## config.mk

```make
export PLATFORM = asap7
export DESIGN_NAME = ps2_key_controller
export DESIGN_NICKNAME = d
export VERILOG_FILES = /design/src/rtl/ps2_key_controller.sv
export SDC_FILE = /design/constraint.sdc
export NUM_CORES = 1
export LEC_CHECK = 0
export ABC_AREA = 1
export BUFFER_PORTS_ARGS = -buffer_cell BUFx2_ASAP7_75t_R
export CELL_PAD_IN_SITES_DETAIL_PLACEMENT = 1
export CELL_PAD_IN_SITES_GLOBAL_PLACEMENT = 2
export CORE_AREA = 1 1 9.3 9.5
export CORNER = BC
export CTS_CLUSTER_DIAMETER = 40
export DETAILED_ROUTE_END_ITERATION = 10
export DIE_AREA = 0 0 10.3 10.5
export PLACE_DENSITY = 0.9
export SLEW_MARGIN = 20
export SYNTH_ARGS = -nofsm -noshare
export SYNTH_HDL_FRONTEND = slang
export SYNTH_SLANG_ARGS = --single-unit
export TNS_END_PERCENT = 50
```

## constraint.sdc

```tcl
# times in ps, capacitances in fF
create_clock -name VGA_clk -period 290 [get_ports VGA_clk]
set_input_delay 14.5 -clock VGA_clk [delete_from_list [all_inputs] [get_ports VGA_clk]]
set_output_delay 14.5 -clock VGA_clk [all_outputs]
set_load 1 [all_outputs]
```

## src/rtl/ps2_key_controller.sv

```systemverilog
// ps2_key_controller: PS/2 scancode-set-2 sequencer for the dinosaur game.
// Tracks E0 (extended) / F0 (break) prefixes and per-key held flags, and emits
// jump/start pulses, the duck level and a protocol-error pulse. All outputs are
// registered and reflect a byte exactly one cycle after its strobe.
// Optional build macro: KEY_REPEAT_EN adds periodic jump pulses while a jump key
// stays held.
module ps2_key_controller #(
  parameter int unsigned TIMEOUT_CYCLES = 50000,
  parameter int unsigned REPEAT_CYCLES  = 6250000,
  parameter logic [7:0]  SPACE_CODE     = 8'h29,
  parameter logic [7:0]  UP_CODE        = 8'h75,
  parameter logic [7:0]  DOWN_CODE      = 8'h72,
  parameter logic [7:0]  ENTER_CODE     = 8'h5A
) (
  input  logic       VGA_clk,
  input  logic       reset,
  input  logic       byte_valid,
  input  logic [7:0] byte_in,
  output logic       jump_pulse,
  output logic       duck,
  output logic       start_pulse,
  output logic [3:0] held_keys,
  output logic       proto_err
);

  localparam int unsigned TO_W = (TIMEOUT_CYCLES > 1) ? $clog2(TIMEOUT_CYCLES) : 1;
  localparam logic [TO_W-1:0] TO_MAX = TO_W'(TIMEOUT_CYCLES - 1);

  if (TIMEOUT_CYCLES < 2 || REPEAT_CYCLES < 2) begin : g_bad_params
    $error("ps2_key_controller: TIMEOUT_CYCLES and REPEAT_CYCLES must be >= 2");
  end

  typedef enum logic [1:0] {IDLE, EXT, BRK, EXT_BRK} state_e;

  state_e          state_q, state_d;
  logic [3:0]      held_q, held_d;
  logic [TO_W-1:0] to_q, to_d;
  logic            jump_q, jump_d;
  logic            start_q, start_d;
  logic            err_q, err_d;
  logic            duck_q, duck_d;
  logic            jh_q, jh_d;
  logic            rpt_fire;
  logic            is_err_byte;

  assign is_err_byte = (byte_in == 8'h00) || (byte_in == 8'hFF) ||
                       (byte_in == 8'hFC) || (byte_in == 8'hFE);

  // Prefix FSM, held-flag update and inactivity timeout.
  always_comb begin
    state_d = state_q;
    held_d  = held_q;
    to_d    = to_q;
    err_d   = 1'b0;
    if (byte_valid) begin
      to_d = '0;
      if (is_err_byte) begin
        held_d  = '0;
        state_d = IDLE;
        err_d   = 1'b1;
      end else begin
        unique case (state_q)
          IDLE: begin
            // ACK/BAT bytes and unknown codes fall through with no effect.
            if (byte_in == 8'hE0)            state_d = EXT;
            else if (byte_in == 8'hF0)       state_d = BRK;
            else if (byte_in == SPACE_CODE)  held_d[0] = 1'b1;
            else if (byte_in == ENTER_CODE)  held_d[3] = 1'b1;
          end
          EXT: begin
            state_d = IDLE;
            if (byte_in == 8'hF0)            state_d = EXT_BRK;
            else if (byte_in == 8'hE0)       err_d = 1'b1;
            else if (byte_in == UP_CODE)     held_d[1] = 1'b1;
            else if (byte_in == DOWN_CODE)   held_d[2] = 1'b1;
          end
          BRK: begin
            state_d = IDLE;
            if (byte_in == 8'hE0 || byte_in == 8'hF0) err_d = 1'b1;
            else if (byte_in == SPACE_CODE)  held_d[0] = 1'b0;
            else if (byte_in == ENTER_CODE)  held_d[3] = 1'b0;
          end
          EXT_BRK: begin
            state_d = IDLE;
            if (byte_in == 8'hE0 || byte_in == 8'hF0) err_d = 1'b1;
            else if (byte_in == UP_CODE)     held_d[1] = 1'b0;
            else if (byte_in == DOWN_CODE)   held_d[2] = 1'b0;
          end
          default: state_d = IDLE;
        endcase
      end
    end else begin
      if (to_q != TO_MAX) to_d = to_q + TO_W'(1);
      // A byte in the same cycle takes the other branch, so it always wins.
      if (to_q == TO_MAX && state_q != IDLE) state_d = IDLE;
    end
  end

`ifdef KEY_REPEAT_EN
  localparam int unsigned RP_W = $clog2(REPEAT_CYCLES);
  localparam logic [RP_W-1:0] RP_MAX = RP_W'(REPEAT_CYCLES - 1);

  logic [RP_W-1:0] rpt_q, rpt_d;

  // Repeat counter: runs while a jump key stays held; fires as it reaches its top.
  always_comb begin
    rpt_d    = '0;
    rpt_fire = 1'b0;
    if (jh_q && jh_d) begin
      rpt_d    = (rpt_q == RP_MAX) ? '0 : rpt_q + RP_W'(1);
      rpt_fire = (rpt_d == RP_MAX);
    end
  end

  // Repeat counter register.
  always_ff @(posedge VGA_clk or posedge reset) begin
    if (reset) rpt_q <= '0;
    else       rpt_q <= rpt_d;
  end
`else
  assign rpt_fire = 1'b0;
`endif

  // Edge-detected game controls derived from the old and new held flags.
  always_comb begin
    jh_q    = held_q[0] | held_q[1];
    jh_d    = held_d[0] | held_d[1];
    jump_d  = (jh_d & ~jh_q) | rpt_fire;
    start_d = held_d[3] & ~held_q[3];
    duck_d  = held_d[2];
  end

  // State and output registers.
  always_ff @(posedge VGA_clk or posedge reset) begin
    if (reset) begin
      state_q <= IDLE;
      held_q  <= '0;
      to_q    <= '0;
      jump_q  <= 1'b0;
      start_q <= 1'b0;
      err_q   <= 1'b0;
      duck_q  <= 1'b0;
    end else begin
      state_q <= state_d;
      held_q  <= held_d;
      to_q    <= to_d;
      jump_q  <= jump_d;
      start_q <= start_d;
      err_q   <= err_d;
      duck_q  <= duck_d;
    end
  end

  assign jump_pulse  = jump_q;
  assign start_pulse = start_q;
  assign proto_err   = err_q;
  assign duck        = duck_q;
  assign held_keys   = held_q;

endmodule

```

==> results.toml <==
[pwr]
combPwrFrac = 0.367
vdd_ir_drop_max_mv = 1.99
power_density_nw_per_um2 = 7910
seq_power_share = 0.411
p_total_w = 0.000257
pwr-share-clk = 0.222
p_sw_w = 0.000112
p_int_w = 0.000145
swShare = 0.436
leakage_nw = 15.4

[timing]
finalSetupTns_ps = 0
slew_viol_final = 0
rsz0062_at_grt = "false"
relSlewSlack = 0.511
post-route-period-util = 0.634
hold_viol = 0
finClkSkew_ps = 3.60
fin_ws_ps = 106
min_period_ps = 184
finalSetupViolCount = 0
worstMarginPinSlew_ps = 156
timing.fmax_mhz = 5440

[floorplanning]
io_pins = 19
core_um2 = 69.2
rows = 31
start_util = 0.412
die_x_um = 10.3
dieHeight_um = 10.5
fp.dieArea_um2 = 108

[setup_path]
cp-end-kind = "register"
timing.rr.end = "to_q[11]$_DFFE_PP0P_"
setup.worst_path.start = "to_q[4]$_DFFE_PP0P_"
r2r_slack_ps = 106
slowest_stage = "DFFASRHQNx1"
crit_top_cell = "NAND2x2"
crit_buf_inv = 2
required_ps = 314
crit_family = "simple AND/OR/NAND/NOR gates"
reg2reg_depth = 8
cp_cell_sequence = "INVx2 > NAND2x2 > NOR2x2 > AND3x4 > NAND2x2 > INVx3 > AO21x1 > NOR2x1"
worstSetupPathType = "register to register"
cp_slowest_stage_delay_ps = 58
startpoint_type = "register"
cp_max_fo = 4
worstPathArrival_ps = 208
worstReg2RegStart = "to_q[4]$_DFFE_PP0P_"

[synthesis]
yosysUniqueCellTypes = 30
synth-seq-area-share = 0.333
syn_inst = 221
synthArstFlopShare = 1.00
synth_comb_area_leader = "simple AND/OR/NAND/NOR gates"
synth_compound_area_frac = 0.152
syn_area_um2 = 28.5
avgSynthCellArea_um2 = 0.129
synthAdderAreaFrac = 0
synth_simple_gate_area_frac = 0.412
ys_warn_count = 1
yosys.area.top_type = "DFFASRHQNx1"
synth.area.top_cells = "DFFASRHQNx1 33%, NAND2x1 8.3%, NOR2x1 7.7%"
synth_top_area_frac = 0.333
ys.flop_type = "DFFASRHQNx1"
synthXorXnorAreaFrac = 0.00563
synth-seq-cells = 25

[place]
place_hpwl_um = 382
portBuffers = 18
pre_cts_ws_ps = 110
routabilityCongestion = 0.524

[clock_network]
numCtsBuffers = 3
cts_tree = "built"
hold_buffers = 0
cts_resized = 0
cts.sinks = 25
clk_latency_ps = 36
postCtsSetupBuffers = 0
clk_path_buf_depth = 2
path_clk_slew_ps = 30
cts.htree.levels = 1
cts-root-buf = "BUFx2"

[outcome]
status = "finished clean"

[drt]
antenna_left = 0
m3WireLength_um = 252
remaining_drc_errors = 0
vias = 1751
wl_m4_um = 20
wl_per_cell_um = 1.40
vias_per_cell = 5.40
wl_m2_um = 169
firstDrtPassIters = 2
wirelength_um = 454
drt_iter0_drc = 12

[grt]
first_global_vias = 1881
grt_pass1_wl_um = 811
grt_overflow = 0
grt_max_degree = 26
grt.total_usage = 0.0564

[cells_and_area]
post_route_cells_drive_above_1_share = 0.248
syn_to_final_growth_pct = 14.0
layout_common_cells = "37 x INVx1, 27 x NAND2x1, 25 x NOR2x1, 25 x DFFASRHQNx1, 25 x TIEHIx1"
fin_nets = 274
final_common_cell = "INVx1"
insertedDiodeCount = 0

[hold_path]
hp-start = "byte_valid"
min_path_type = "input port to register"
holdPathStages = 2
hold_end = "to_q[5]$_DFFE_PP0P_"

[run]
max_cap_violations = 0
[power by group through the flow]
stage	Clock, W	Sequential [W]	Combinational (W)
2_1_floorplan	0	0.000102	0.0000853
3_3_place_gp	0	0.000109	0.0000947
3_5_place_dp	0	0.000109	0.0000954
4_1_cts	0.0000596	0.000106	0.0000955
5_1_grt	0.0000620	0.000107	0.000100
6_report	0.0000571	0.000106	0.0000941
[registers in the layout, indices dropped and copies added (netlist names)]
name         cells
held_keys        4
jump_pulse       1
proto_err        1
start_pulse      1
state_q          2
to_q            16
[area by class of cell]
type	instances	area, µm²
clock buffer	4	0.292
multi-input combinational	143	16.2
tie	25	1.09
fill	485	36.7
tap	62	1.81
inverter	47	2.27
timing repair buffer	18	1.31
sequential	25	9.48
[worst register-to-register path: cells and delay by family, from the launching register on]
family	cells	stage delay (ps)
flops	1	58
buf+inv	2	25
simple gates	5	72
compound gates	1	19
[synthesized netlist by cell type (3+ instances only)]
cell type / n
AO21x1: 9
NAND3x1: 7
NAND2x1: 27
NAND3x2: 3
AND3x1: 10
DFFASRHQNx1: 25
INVx2: 6
AND2x2: 4
INVx1: 37
OA21x2: 3
NOR2x2: 8
NOR3x1: 5
AOI21x1: 14
NAND2x2: 10
NOR2x1: 25
OAI21x1: 10
BUFx2: 3
INVx3: 3
[metrics by stage]
stage / hold slack [ps] / instances / instance area [µm²] / util
floorplan: 24.6 / 245 / 29.5 / -
global placement: 40.0 / 320 / 32.2 / 0.466
detailed placement: 40.4 / 320 / 32.2 / 0.466
CTS: 2.89 / 324 / 32.5 / 0.470
global route: 4.41 / 324 / 32.5 / 0.470
finish: 4.98 / 324 / 32.5 / 0.470
[worst max-delay path by stage]
| stage | endpoint | depth (start not counted) |
|---|---|---|
| after global routing | to_q[12]$_DFFE_PP0P_ | 9 |
| after floorplan | to_q[11]$_DFFE_PP0P_ | 8 |
| after CTS | to_q[11]$_DFFE_PP0P_ | 8 |
| final | to_q[11]$_DFFE_PP0P_ | 8 |
| after detailed placement | to_q[11]$_DFFE_PP0P_ | 8 |
| after global placement | to_q[12]$_DFFE_PP0P_ | 9 |
[logic make-up after synthesis]
logic type | after synthesis
AND/OR/NAND/NOR | 103
buffers and inverters | 52
AO/OA/AOI/OAI | 39
flip-flops | 25
XOR/XNOR | 1
other | 1
[layer usage]
| metal | track usage | vias up | part of all wire |
|---|---|---|---|
| M6 | 0 | 0 | 0 |
| M7 | 0 | - | 0 |
| M4 | 0.0129 | 12 | 0.044 |
| M2 | 0.112 | 959 | 0.37 |
| M1 | - | 733 | - |
| M3 | 0.132 | 47 | 0.56 |
| M5 | 0.0140 | 0 | 0.026 |
No activity file was read; power rests on OpenSTA's default activity.
